File: src/rtl/serial_word_loader_pkg.sv
// Shared types and sizing helpers for the serial word loader and its holding stage.
// The handshake enum is observational only; datapath state lives in bit_cnt and word_valid.
package serial_word_loader_pkg;

  localparam int DEFAULT_WIDTH = 8;
  localparam int MIN_WIDTH     = 2;
  localparam int MAX_WIDTH     = 32;

  typedef enum logic [1:0] {
    IDLE    = 2'd0,
    COLLECT = 2'd1,
    FULL    = 2'd2
  } hs_state_e;

  function automatic int cnt_w(input int width);
    return (width < 2) ? 1 : $clog2(width);
  endfunction

  function automatic hs_state_e hs_state(input logic valid, input logic collecting);
    if (valid) begin
      return FULL;
    end
    return collecting ? COLLECT : IDLE;
  endfunction

endpackage

File: src/rtl/serial_word_loader_output_hold_reg.sv
// Word holding register with a valid flag: load wins over drain, so a load on a
// draining edge replaces the word with no bubble; otherwise the word is held until drained.
module serial_word_loader_output_hold_reg #(
  parameter int WIDTH = 8
) (
  input  logic             clk,
  input  logic             rst,
  input  logic             load_i,
  input  logic [WIDTH-1:0] data_i,
  input  logic             ready_i,
  output logic [WIDTH-1:0] data_o,
  output logic             valid_o
);

  logic [WIDTH-1:0] data_q, data_d;
  logic             valid_q, valid_d;

  always_comb begin
    data_d  = data_q;
    valid_d = valid_q;
    if (load_i) begin
      data_d  = data_i;
      valid_d = 1'b1;
    end else if (valid_q && ready_i) begin
      valid_d = 1'b0;
    end
  end

  always_ff @(posedge clk) begin
    if (rst) begin
      data_q  <= '0;
      valid_q <= 1'b0;
    end else begin
      data_q  <= data_d;
      valid_q <= valid_d;
    end
  end

  assign data_o  = data_q;
  assign valid_o = valid_q;

endmodule

File: src/rtl/serial_word_loader.sv
// Serial-to-parallel front end: gathers WIDTH bits into a word and hands it off on
// a valid/ready interface, stalling the serial source only on the final bit when blocked.
module serial_word_loader
  import serial_word_loader_pkg::*;
#(
  parameter int WIDTH     = DEFAULT_WIDTH,
  parameter int MSB_FIRST = 0
) (
  input  logic                      clk,
  input  logic                      rst,
  input  logic                      sin,
  input  logic                      sin_valid,
  output logic                      sin_ready,
  input  logic                      abort,
  output logic [WIDTH-1:0]          word,
  output logic                      word_valid,
  input  logic                      word_ready,
  output logic [cnt_w(WIDTH)-1:0]   bit_cnt
);

  localparam int               CNT_W = cnt_w(WIDTH);
  localparam logic [CNT_W-1:0] LAST  = CNT_W'(WIDTH - 1);

  logic [WIDTH-1:0] shift_q, shift_d;
  logic [CNT_W-1:0] bit_cnt_q, bit_cnt_d;
  logic [WIDTH-1:0] merged;
  logic [CNT_W-1:0] wr_pos;
  logic             last_bit;
  logic             accept;
  logic             load;
  logic             hold_valid;
  hs_state_e        state_obs;

  assign last_bit  = (bit_cnt_q == LAST);
  assign sin_ready = !(last_bit && hold_valid && !word_ready);
  assign accept    = sin_valid && sin_ready && !abort;
  assign load      = accept && last_bit;
  assign wr_pos    = (MSB_FIRST != 0) ? (LAST - bit_cnt_q) : bit_cnt_q;

  // sin is only selected on an accepted bit, so an X while idle never reaches the word
  genvar gi;
  generate
    for (gi = 0; gi < WIDTH; gi++) begin : g_merge
      assign merged[gi] = (accept && (wr_pos == CNT_W'(gi))) ? sin : shift_q[gi];
    end
  endgenerate

  always_comb begin
    bit_cnt_d = bit_cnt_q;
    shift_d   = shift_q;
    if (abort) begin
      bit_cnt_d = '0;
      shift_d   = '0;
    end else if (accept) begin
      if (last_bit) begin
        bit_cnt_d = '0;
        shift_d   = '0;
      end else begin
        bit_cnt_d = bit_cnt_q + CNT_W'(1);
        shift_d   = merged;
      end
    end
  end

  always_ff @(posedge clk) begin
    if (rst) begin
      shift_q   <= '0;
      bit_cnt_q <= '0;
    end else begin
      shift_q   <= shift_d;
      bit_cnt_q <= bit_cnt_d;
    end
  end

  serial_word_loader_output_hold_reg #(
    .WIDTH (WIDTH)
  ) u_hold (
    .clk     (clk),
    .rst     (rst),
    .load_i  (load),
    .data_i  (merged),
    .ready_i (word_ready),
    .data_o  (word),
    .valid_o (hold_valid)
  );

  assign word_valid = hold_valid;
  assign bit_cnt    = bit_cnt_q;

  assign state_obs = hs_state(hold_valid, bit_cnt_q != '0);

  // A blocked word must survive to the next edge unless reset intervenes
  a_hold_stable: assert property (@(posedge clk)
    (state_obs == FULL && !word_ready && !rst) |=> (rst || (word_valid && $stable(word))));

  a_cnt_range: assert property (@(posedge clk) bit_cnt_q <= LAST);

endmodule

File: config.mk
export PLATFORM = asap7
export DESIGN_NAME = serial_word_loader
export DESIGN_NICKNAME = d
export VERILOG_FILES = /design/src/rtl/serial_word_loader_pkg.sv /design/src/rtl/serial_word_loader_output_hold_reg.sv /design/src/rtl/serial_word_loader.sv
export SDC_FILE = /design/constraint.sdc
export NUM_CORES = 1
export LEC_CHECK = 0
export BUFFER_PORTS_ARGS = -buffer_cell BUFx4_ASAP7_75t_R
export CORE_MARGIN = 1
export CORE_UTILIZATION = 58
export CORNER = TC
export CTS_BUF_LIST = BUFx4_ASAP7_75t_R
export DETAILED_ROUTE_END_ITERATION = 12
export PLACE_DENSITY = 0.88
export SLEW_MARGIN = 20
export SYNTH_ARGS = -nofsm -noshare
export SYNTH_HDL_FRONTEND = slang
export SYNTH_SLANG_ARGS = --single-unit
export TNS_END_PERCENT = 100
File: constraint.sdc
# times in ps, capacitances in fF
create_clock -name clk -period 488 [get_ports clk]
set_input_delay 73.2 -clock clk [delete_from_list [all_inputs] [get_ports clk]]
set_output_delay 73.2 -clock clk [all_outputs]
set_load 3 [all_outputs]
# --- Word level (Yosys, flattened, before mapping) ---
# Cells that the tools add are included.
totals:
  input_bits: 6
  output_inout_bits: 13
  ff_bits: 20
classes:
  eq_ne: 7
  reduce_logical: 19
  add_sub_neg: 1
  mux: 12
ops:
  columns: ["operator", "count"]
  rows:
  - ["logical AND 1 bit", 13]
  - ["== test 3 bit, second input constant", 4]
  - ["2-to-1 mux 1 bit", 10]
  - ["2-to-1 mux 8 bit", 1]
  - ["== test 3 x 2 -> 1 bit, second input constant", 2]
  - ["adder 3 x 1 -> 3 bit, second input constant", 1]
  - ["== test 3 x 1 -> 1 bit, second input constant", 1]
  - ["logical NOT 1 bit", 3]
  - ["logical NOT 3 bit", 1]
  - ["2-to-1 mux 3 bit", 1]
  - ["nonzero test 2 bit", 1]
  - ["OR reduction 2 bit", 1]

# --- Logic depth before layout (Yosys ltp) ---
# Gate-level depths: netlist of run 1.
depth:
  word_depth: 9
  ltp_mapped: 6

# --- Hierarchy ---
# Synthesis of run 1 repeated with hierarchy kept, for this count alone.
hier_totals:
  cells_unflattened: 145
  hier_area_um2: 18.808
modules_own_cells:
  columns: ["mod", "instances", "area_per_inst_um2", "seq_area_each_um2", "cells_per_inst"]
  rows:
  - ["serial_word_loader", 1, 13.137, 3.208, 99]
  - ["serial_word_loader_output_hold_reg", 1, 5.672, 2.624, 46]

# --- Worst setup path before layout of run 1 ---
# No wires, ideal clock.
synth_path:
  path_type: "register to register"
  startpoint: "register bit_cnt_q[0], in the netlist bit_cnt[0]"
  endpoint: "register u_hold.data_q[0], in the netlist u_hold.data_o[0]"
  path_stages_with_launch: 7
  synth_period_minus_slack_ps: 261.1
  path_slack_ps: 226.9
  arrival_time_ps: 241.3
  required_time_ps: 468.2
  setup_time_ps: 19.8
  path_cell_list: "DFFHQNx1 BUFx6f OR3x2 OR4x2 BUFx6f AOI21x1 OA31x2"
synth_via:
  elab_chain_len: 8
  word_cells_on_any_way: 10
synth_lines:
  columns: ["item", "line_no", "source"]
  rows:
  - ["from (decl)", "serial_word_loader.sv:25", "logic [CNT_W-1:0] bit_cnt_q, bit_cnt_d;"]
  - ["from (signal assigned)", "serial_word_loader.sv:71", "bit_cnt_q <= bit_cnt_d;"]
  - ["== test 3 bit", "serial_word_loader.sv:34", "assign last_bit = (bit_cnt_q == LAST);"]
  - ["logical AND 1 bit (2 in a row)", "serial_word_loader.sv:35", "assign sin_ready = !(last_bit && hold_valid && !word_ready);"]
  - ["logical NOT 1 bit", "serial_word_loader.sv:35", null]
  - ["logical AND 1 bit (2 in a row)", "serial_word_loader.sv:36", "assign accept = sin_valid && sin_ready && !abort;"]
  - ["logical AND 1 bit", "serial_word_loader.sv:44", "assign merged[gi] = (accept && (wr_pos == CNT_W'(gi))) ? sin : shift_q[gi];"]
  - ["2-to-1 mux 1 bit", "serial_word_loader.sv:44", null]
  - ["to (signal assigned)", "serial_word_loader_output_hold_reg.sv:34", "data_q <= data_d;"]
  - ["to (decl)", "serial_word_loader_output_hold_reg.sv:15", "logic [WIDTH-1:0] data_q, data_d;"]
# Several ways; a longest one is shown, not always the timed one.
# A chain may end at the register's enable or synchronous reset.

# --- Worst setup path in the final report of run 1 ---
layout_path:
  startpoint: "register bit_cnt_q[1], in the netlist bit_cnt[1]"
  endpoint: "output port sin_ready"
layout_via:
  elab_chain_len: 4
layout_lines:
  columns: ["item", "line_no", "source"]
  rows:
  - ["== test 3 bit", "serial_word_loader.sv:34", null]
  - ["logical AND 1 bit (2 in a row)", "serial_word_loader.sv:35", null]
  - ["logical NOT 1 bit", "serial_word_loader.sv:35", null]
  - ["to (decl)", "serial_word_loader.sv:13", "output logic sin_ready,"]
# No other way between the ends.

==> impl_metrics.py, run 1 <==
metrics = {
    "run_status": {
        "run_status": "finished, final reports clean",
    },
    "worst_setup_path": {
        "slowest_stage": "DFFHQNx1",
        "r2r_setup_slack_ps": 204,
        "rr_endpoint": "bit_cnt[2]$_SDFFE_PP0P_",
        "path_max_fanout": 12,
        "r2r_cells": 4,
        "critPathArrivalTime_ps": 273,
        "crit_chain": "OR5x1 -> BUFx4",
        "crit_path_start_kind": "flop",
        "critPathKind": "reg -> out",
        "slowest_delay_ps": 88,
        "worstReg2RegStart": "bit_cnt[1]$_SDFFE_PP0P_",
        "cp.required_ps": 415,
        "cp-end-kind": "output port",
    },
    "floorplanning": {
        "row_count": 18,
        "fp.coreArea_um2": 24.9,
        "ios": 19,
        "die_area_um2": 51.8,
        "die_h_um": 7.20,
        "start_util_pct": 62.8,
        "die_x_um": 7.20,
    },
    "placement": {
        "placed_cells": 166,
        "routabilityCongestion": 0.485,
        "place.port_buffers": 18,
        "hpwlAfterDp_um": 210,
    },
    "power": {
        "peakVddDrop_mv": 2.55,
        "p_int_mw": 0.0602,
        "switching_power_mw": 0.0190,
        "p_leak_nw": 17.5,
        "power_density_mw_per_mm2": 4390,
        "combPwrFrac_pct": 8.2,
        "power_frac_clock_pct": 33.1,
        "p_sw_share_pct": 24.0,
        "seqPwrFrac_pct": 58.7,
    },
    "clock_tree": {
        "htreeDepth": 1,
        "path_clk_slew_ps": 22,
        "cts_tree": "built",
        "cts-resized-gates": 0,
        "clock_latency_ps": 52,
        "cts_setup_buffers": 0,
        "clkSinkCount": 19,
        "cts_buffers": 3,
        "root_buffer": "BUFx4",
        "ctsHoldBuffers": 0,
        "cts_max_path_buffers": 2,
    },
    "grt": {
        "grt_pass1_wl_um": 471,
        "grtUsageTotal_pct": 7.18,
        "grt_pass1_vias": 1036,
        "grt_overflow_total": 0,
        "grt_start_max_net_pins": 14,
    },
    "layout": {
        "drive_gt1_share_pct": 41.0,
        "regArea_um2": 5.54,
        "fin_cells": 170,
        "fin_nets": 141,
        "area_growth_pct": 15.3,
        "nFillCells": 145,
        "multi_input_area_um2": 8.43,
        "layout_commonest_cell": "BUFx4",
        "diodes": 0,
        "layout_common_cells": "BUFx4 (21), INVx1 (19), DFFHQNx1 (19)",
    },
    "synthesis": {
        "yosysWarnings": 1,
        "netlist.area_leader.share_pct": 35.4,
        "yosys-top-cells-area": "DFFHQNx1 (35%), OA21x2 (6.5%), NOR2x1 (6.1%)",
        "synth_fp_nets": 127,
        "ys_ff_latch": 19,
        "ys_seq_area_share_pct": 35.4,
        "syn_area_um2": 15.7,
        "synthCells": 121,
        "avgSynthCellArea_um2": 0.129,
        "yosysTopAreaCell": "DFFHQNx1",
        "yosys.cell_types.count": 27,
    },
    "hold_path": {
        "hold_path.startpoint": "rst",
        "hold_class": "in -> reg",
        "whs_path_depth": 2,
        "worstHoldEndpoint": "u_hold.valid_o$_SDFFE_PP0P_",
    },
    "drt": {
        "wl_per_cell_um": 1.64,
        "first_pass_iters": 2,
        "vias_per_cell": 6.53,
        "drt_iter0_drc": 16,
        "routed_wl_um": 278,
        "vias": 1110,
        "postRouteAntennaNets": 0,
        "drc_errors": 0,
    },
    "sta": {
        "grt_setup_unrepaired": "no",
        "finalMaxSlewViolations": 0,
        "fmax_ghz": 2.89,
        "setup_viol": 0,
        "slew_headroom_pct": 70.4,
        "finalHoldViolCount": 0,
        "finalCriticalPeriod_ps": 347,
        "hold_ws_ps": 44.5,
        "tightest_slew_ps": 94.8,
        "period_share_pct": 71.0,
        "fin_skew_ps": 2.47,
        "tns_ps": 0,
    },
    "run": {
        "max_cap_viol_count": 0,
    },
}
-- flip-flops by register name, indices dropped and copies added, names as in the netlist --
signal,flops
u_hold.data_o,8
shift_q,7
bit_cnt,3
u_hold.valid_o,1
-- worst max-delay path, delay by kind of cell, from the launching register on --
kind	cells	cell delay (ps)
flip-flops	1	88
AND/OR/NAND/NOR	1	86
buffers and inverters	1	46
-- layout make-up --
| type | count | area share (%) |
|---|---|---|
| Multi-Input combinational cell | 74 | 46.7 |
| Timing Repair Buffer | 18 | 10.2 |
| Clock inverter | 1 | 0.323 |
| Sequential cell | 19 | 30.7 |
| Inverter | 19 | 4.60 |
| Clock buffer | 3 | 1.70 |
| Tap cell | 36 | 5.82 |
-- worst max-delay path by stage --
stage,to,start,slack (ps)
finish,sin_ready,bit_cnt[1]$_SDFFE_PP0P_,141
global route,sin_ready,bit_cnt[1]$_SDFFE_PP0P_,135
CTS,sin_ready,bit_cnt[1]$_SDFFE_PP0P_,144
detailed placement,sin_ready,word_ready,194
global placement,sin_ready,word_ready,196
floorplan,u_hold.data_o[0]$_SDFFE_PP0P_,bit_cnt[0]$_SDFFE_PP0P_,227
-- cells in the mapped netlist --
| cell type | instances |
|---|---|
| OR3x2 | 1 |
| XNOR2x2 | 2 |
| AND3x1 | 2 |
| OA211x2 | 5 |
| OR4x2 | 1 |
| NOR2x1 | 11 |
| BUFx4f | 1 |
| AOI21x1 | 6 |
| OR5x1 | 2 |
| AOI211x1 | 2 |
| INVx1 | 19 |
| NAND3x2 | 1 |
| OR2x2 | 2 |
| AND2x2 | 6 |
| NAND2x1 | 4 |
| OA31x2 | 4 |
| OR3x1 | 1 |
| BUFx2 | 5 |
| AND4x1 | 5 |
| BUFx6f | 2 |
| AO33x2 | 1 |
| AND5x1 | 5 |
| BUFx3 | 1 |
| DFFHQNx1 | 19 |
| AO21x1 | 1 |
| AO32x1 | 2 |
| OA21x2 | 10 |
-- cell families after synthesis --
logic type             share of synthesized area, %
buffers and inverters                          10.8
flip-flops                                     35.4
AO/OA/AOI/OAI                                  25.5
AND/OR/NAND/NOR                                26.3
XOR/XNOR                                       2.05
-- through the flow --
stage	util [%]	total power, mW	setup slack (ps)	instance area, um2
2_1_floorplan	-	0.0532	227	15.7
3_3_place_gp	70.9	0.0548	196	17.7
3_5_place_dp	70.9	0.0549	194	17.7
4_1_cts	72.4	0.0793	144	18.1
5_1_grt	72.4	0.0811	135	18.1
6_report	72.4	0.0792	141	18.1
-- layer usage --
metal	routed length [um]	track usage (%)	share of wire [%]	vias up
M5	11	2.60	4.0	0
M7	0	0	0	-
M6	0	0	0	0
M2	103	15.4	37	582
M3	138	15.0	50	65
M1	-	-	-	446
M4	24	1.89	8.6	17
-- power groups by stage --
stage	combinational (mW)	sequential [mW]	clock (mW)
final	0.00652	0.0465	0.0262
after global routing	0.00678	0.0465	0.0279
after CTS	0.00648	0.0465	0.0264
after detailed placement	0.00648	0.0484	0
after global placement	0.00638	0.0484	0
after floorplan	0.00510	0.0481	0
Note: power is estimated with default switching activity, not from simulation.
==> run 2, diff against run 1 <==
Settings changed: ABC_AREA from default to 1, CORE_UTILIZATION 58 to 53, PLACE_DENSITY 0.88 to 0.85.
Clock period 488 ps to 317 ps, I/O delays scaled along.
==> run 2 against run 1 <==
Setup slack got worse by 120 ps. Final area rose by 6.7%. Sequential power rose by 54%. Die area rose by 9.0%. Worst hold slack got worse by 15 ps. Clock skew rose by 0.73 ps. Critical path depth rose by 1. Cell count rose by 15%. Clock-buffer cell count rose by 1. Non-clock buffer count rose by 1. Critical endpoint unchanged. Largest cell class unchanged. Highest routed layer unchanged.
==> impl_metrics.py, run 2 <==
metrics = {
    "synthesis": {
        "yosys-top-cells-area": "DFFHQNx1 (34%), AOI21x1 (13%), AO21x1 (8.7%)",
        "synth_commonest_cells": "INVx1 (26), DFFHQNx1 (19), AOI21x1 (18), AO21x1 (16), NOR2x1 (12)",
        "async_flop_share_pct": 0,
        "yosys.area_share.xor_xnor_pct": 0,
        "yosysTopAreaCell": "DFFHQNx1",
        "yosys.area_share.adder_pct": 0,
        "synth_comb_area_leader": "compound AO/OA/AOI/OAI gates",
        "yosysWarnings": 1,
        "ys_ff_latch": 19,
        "avgSynthCellArea_um2": 0.118,
        "synth_compound_area_share_pct": 29.1,
        "yosys.area_share.simple_pct": 26.0,
        "synthCells": 136,
        "synthFlopType": "DFFHQNx1",
        "syn_area_um2": 16.1,
        "yosys.cell_types.count": 18,
        "ys_seq_area_share_pct": 34.4,
        "synth_fp_nets": 142,
        "synth.most_common_cell": "INVx1",
        "netlist.area_leader.share_pct": 34.4,
    },
    "grt": {
        "grt_start_max_net_pins": 11,
        "grt_pass1_wl_um": 456,
        "grt_pass1_vias": 1118,
        "grt_overflow_total": 0,
        "grtUsageTotal_pct": 6.05,
    },
    "drt": {
        "postRouteAntennaNets": 0,
        "drc_errors": 0,
        "vias": 1146,
        "routed_wl_um": 262,
        "first_pass_iters": 2,
        "drt_iter0_drc": 44,
        "vias_per_cell": 5.85,
        "wl_per_cell_um": 1.34,
    },
    "clock_tree": {
        "clock_latency_ps": 52,
        "htreeDepth": 1,
        "path_clk_slew_ps": 22,
        "cts_tree": "built",
        "ctsHoldBuffers": 0,
        "cts_setup_buffers": 0,
        "cts_buffers": 3,
        "clkSinkCount": 19,
        "cts_max_path_buffers": 2,
        "root_buffer": "BUFx4",
    },
    "layout": {
        "fin_cells": 196,
        "multi_input_area_um2": 8.88,
        "drive_gt1_share_pct": 26.3,
        "diodes": 0,
        "layout_commonest_cell": "INVx1",
        "fin_nets": 163,
        "nFillCells": 160,
        "largest_reg_flops": 8,
        "layout_common_cells": "INVx1 (26), BUFx4 (22), AOI21x1 (18)",
        "area_growth_pct": 19.5,
        "regArea_um2": 5.57,
    },
    "power": {
        "peakVddDrop_mv": 4.15,
        "switching_power_mw": 0.0303,
        "power_frac_clock_pct": 35.4,
        "p_int_mw": 0.0971,
        "p_sw_share_pct": 23.8,
        "seqPwrFrac_pct": 56.0,
        "p_leak_nw": 18.3,
        "combPwrFrac_pct": 8.6,
        "power_density_mw_per_mm2": 6620,
    },
    "placement": {
        "place.port_buffers": 18,
        "hpwlAfterDp_um": 211,
        "placed_cells": 192,
        "routabilityCongestion": 0.465,
    },
    "sta": {
        "period_share_pct": 92.3,
        "tightest_slew_ps": 123,
        "grt_setup_unrepaired": "no",
        "fmax_ghz": 3.42,
        "setup_viol": 0,
        "finalHoldViolCount": 0,
        "slew_headroom_pct": 61.6,
        "tns_ps": 0,
        "fin_skew_ps": 3.20,
        "finalMaxSlewViolations": 0,
        "finalCriticalPeriod_ps": 292,
    },
    "run": {
        "max_cap_viol_count": 0,
    },
    "worst_setup_path": {
        "cp.required_ps": 269,
        "critPathKind": "reg -> out",
        "path_max_fanout": 8,
        "critPathArrivalTime_ps": 245,
        "crit_path_start_kind": "flop",
        "cp-end-kind": "output port",
    },
    "floorplanning": {
        "start_util_pct": 54.7,
        "ios": 19,
        "row_count": 20,
        "die_h_um": 7.51,
        "fp.coreArea_um2": 29.5,
        "die_x_um": 7.51,
        "die_area_um2": 56.4,
    },
    "hold_path": {
        "hold_class": "in -> reg",
    },
    "run_status": {
        "run_status": "finished, final reports clean",
    },
}
-- run 2: cell types whose count changed after synthesis, moves of 4 or more --
cell     before  now
OAI21x1       0    5
AO21x1        1   16
AOI21x1       6   18
OA21x2       10    6
AND4x1        5    0
INVx1        19   26
OA211x2       5    0
AND5x1        5    0
OA31x2        4    0
BUFx2         5    0
NOR3x1        0    4
-- run 2: through the flow --
step           hold WS, ps  utilization [%]  worst slack (ps)  instance area, um2  power (mW)
2_1_floorplan         51.4                -              86.0                16.1      0.0822
3_3_place_gp          53.3             63.9              61.0                18.8      0.0851
3_5_place_dp          54.1             63.9              54.4                18.8      0.0853
4_1_cts               29.8             65.3              2.93                19.2       0.128
5_1_grt               29.8             65.4              14.5                19.3       0.130
6_report              29.3             65.4              24.5                19.3       0.127
-- run 2: final timing paths --
| path | cells past startpoint | slack (ps) | endpoint | start |
|---|---|---|---|---|
| worst max-delay path | 3 | 25 | sin_ready | bit_cnt[0]$_SDFFE_PP0P_ |
| worst min-delay path | 3 | 29 | u_hold.data_o[3]$_SDFFE_PP0P_ | rst |
| worst max register to register | 6 | 65 | bit_cnt[1]$_SDFFE_PP0P_ | bit_cnt[0]$_SDFFE_PP0P_ |
| worst min register to register | 1 | 54 | u_hold.data_o[7]$_SDFFE_PP0P_ | u_hold.data_o[7]$_SDFFE_PP0P_ |
-- run 2: power groups by stage --
stage          Sequential (mW)  Combinational, mW  Clock, mW
2_1_floorplan           0.0739            0.00831          0
3_3_place_gp            0.0744             0.0108          0
3_5_place_dp            0.0744             0.0110          0
4_1_cts                 0.0714             0.0110     0.0454
5_1_grt                 0.0714             0.0115     0.0470
6_report                0.0714             0.0109     0.0451
-- run 2: critical path, cell delays in order, from the launching register on --
cell	delay (ps)
DFFHQNx2	83
NOR3x1	39
NAND2x1	34
BUFx4	37
-- run 2: what timing repair did --
item                                    in CTS  in global routing
endpoints found under the setup margin       0                  1
endpoints found under the hold margin        0                  0
gates resized for setup                      0                  2
-- run 2: metal layers --
metal  up-vias  global-route usage [%]  wire (um)
M1         475                       -          -
M2         604                    13.4        101
M3          54                    12.3        128
M4          13                    2.01         24
M5           0                    1.69          8
M6           0                       0          0
M7           -                       0          0
-- run 2: area by class of cell --
type	count	area share, %
Multi-Input combinational cell	85	46.1
Sequential cell	19	28.9
Timing Repair Buffer	19	9.99
Inverter	29	6.81
Tap cell	40	6.06
Clock buffer	4	2.12
-- run 2: cell families after synthesis --
group,after synthesis
buf+inv,32
compound gates,45
flops,19
simple gates,40
==> run 3, diff against run 2 <==
Settings changed: PLACE_DENSITY 0.85 to 0.81, SLEW_MARGIN 20 to default.
==> run 3 against run 2 <==
Setup slack got worse by 0.24 ps. Sequential share of layout area rose by 0.066 points. Clock-buffer cell count down 1. Cell count is the same. Total power down 2.8%. Final area down 0.23%. Clock skew down 0.41 ps. Highest routed layer unchanged. First-iteration DRC count is 48% lower. Worst hold slack got worse by 1.9 ps. Maximum frequency hardly changed.
==> impl_metrics.py, run 3 (same netlist as run 2, synthesis figures left out) <==
metrics = {
    "drt": {
        "drt_iter0_drc": 23,
        "routed_wl_um": 262,
        "wl_m3_um": 129,
        "postRouteAntennaNets": 0,
        "wl_m2_um": 101,
        "wl_m4_um": 22,
        "drc_errors": 0,
        "first_pass_iters": 2,
        "vias_per_cell": 5.76,
        "vias": 1128,
        "wl_per_cell_um": 1.34,
    },
    "clock_tree": {
        "clkSinkCount": 19,
        "htreeDepth": 1,
        "root_buffer": "BUFx4",
        "ctsHoldBuffers": 0,
        "cts_buffers": 3,
        "clock_latency_ps": 52,
        "cts_max_path_buffers": 2,
        "cts_tree": "built",
        "cts-resized-gates": 0,
        "path_clk_slew_ps": 23,
        "cts_setup_buffers": 0,
    },
    "sta": {
        "period_share_pct": 92.3,
        "setup_viol": 0,
        "fin_skew_ps": 2.79,
        "fmax_ghz": 3.42,
        "finalCriticalPeriod_ps": 293,
        "grt_setup_unrepaired": "no",
        "finalMaxSlewViolations": 0,
        "hold_ws_ps": 27.5,
        "finalHoldViolCount": 0,
        "tns_ps": 0,
        "tightest_slew_ps": 125,
        "slew_headroom_pct": 60.9,
        "final.setup.worst_slack_ps": 24.3,
    },
    "grt": {
        "grtUsageTotal_pct": 6.13,
        "grt_overflow_total": 0,
        "grt_pass1_wl_um": 462,
        "grt_pass1_vias": 1135,
        "grt_start_max_net_pins": 12,
    },
    "floorplanning": {
        "die_h_um": 7.51,
        "ios": 19,
        "row_count": 20,
        "fp.coreArea_um2": 29.5,
        "die_x_um": 7.51,
        "start_util_pct": 54.7,
        "die_area_um2": 56.4,
    },
    "placement": {
        "hpwlAfterDp_um": 210,
        "placed_cells": 192,
        "routabilityCongestion": 0.496,
        "place.port_buffers": 18,
        "pre_cts_slack_ps": 56.2,
        "dpl_cell_area_um2": 18.8,
    },
    "layout": {
        "layout_commonest_cell": "INVx1",
        "layout_common_cells": "INVx1 (26), BUFx4 (21), AOI21x1 (18)",
        "finalInstanceArea_um2": 19.2,
        "regArea_um2": 5.57,
        "fin_cells": 196,
        "fin_util_pct": 65.2,
        "drive_gt1_share_pct": 26.3,
        "area_growth_pct": 19.3,
        "fin_nets": 163,
        "nFillCells": 180,
        "multi_input_area_um2": 8.88,
        "diodes": 0,
        "largest_reg_flops": 8,
    },
    "worst_setup_path": {
        "path_max_fanout": 8,
        "cp-end-kind": "output port",
        "crit_path_start_kind": "flop",
        "critPathArrivalTime_ps": 245,
        "r2r_setup_slack_ps": 65,
        "cp.required_ps": 269,
        "critPathKind": "reg -> out",
    },
    "power": {
        "power_mw": 0.124,
        "power_density_mw_per_mm2": 6440,
        "peakVddDrop_mv": 4.04,
        "p_leak_nw": 18.2,
    },
    "run_status": {
        "run_status": "finished, final reports clean",
    },
    "run": {
        "max_cap_viol_count": 0,
    },
    "hold_path": {
        "hold_class": "in -> reg",
    },
}
[run 3: final cells by class]
class | instances | share of cell area, %
Clock buffer | 3 | 1.59
Clock inverter | 1 | 0.303
Inverter | 29 | 6.83
Multi-Input combinational cell | 85 | 46.2
Sequential cell | 19 | 29.0
Tap cell | 40 | 6.07
Timing Repair Buffer | 19 | 10.0
[run 3: path summary, 6_finish.rpt]
check | from | end | cells past startpoint
worst max register to register | bit_cnt[0]$_SDFFE_PP0P_ | bit_cnt[1]$_SDFFE_PP0P_ | 6
worst min register to register | u_hold.data_o[7]$_SDFFE_PP0P_ | u_hold.data_o[7]$_SDFFE_PP0P_ | 1
worst max-delay path | bit_cnt[0]$_SDFFE_PP0P_ | sin_ready | 3
worst min-delay path | rst | u_hold.data_o[3]$_SDFFE_PP0P_ | 3
[run 3: critical path, cell delays in order, from the launching register on]
cell	delay, ps
DFFHQNx2	83
NOR3x1	39
NAND2x1	34
BUFx4	36
[run 3: per-layer routing]
metal  GRT usage [%]  vias up  part of all wire, %
M4              2.23       12                  8.4
M1                 -      475                    -
M3              12.8       51                   49
M5              2.13        0                  3.4
M6                 0        0                    0
M2              12.7      590                   39
M7                 0        -                    0
[run 3: report_power, final]
| group | leakage (nW) | internal, mW | switching [mW] | total (mW) |
|---|---|---|---|---|
| clock | 0.409 | 0.0180 | 0.0235 | 0.0415 |
| combinational | 13.5 | 0.00354 | 0.00737 | 0.0109 |
| sequential | 4.26 | 0.0708 | 0.000589 | 0.0714 |
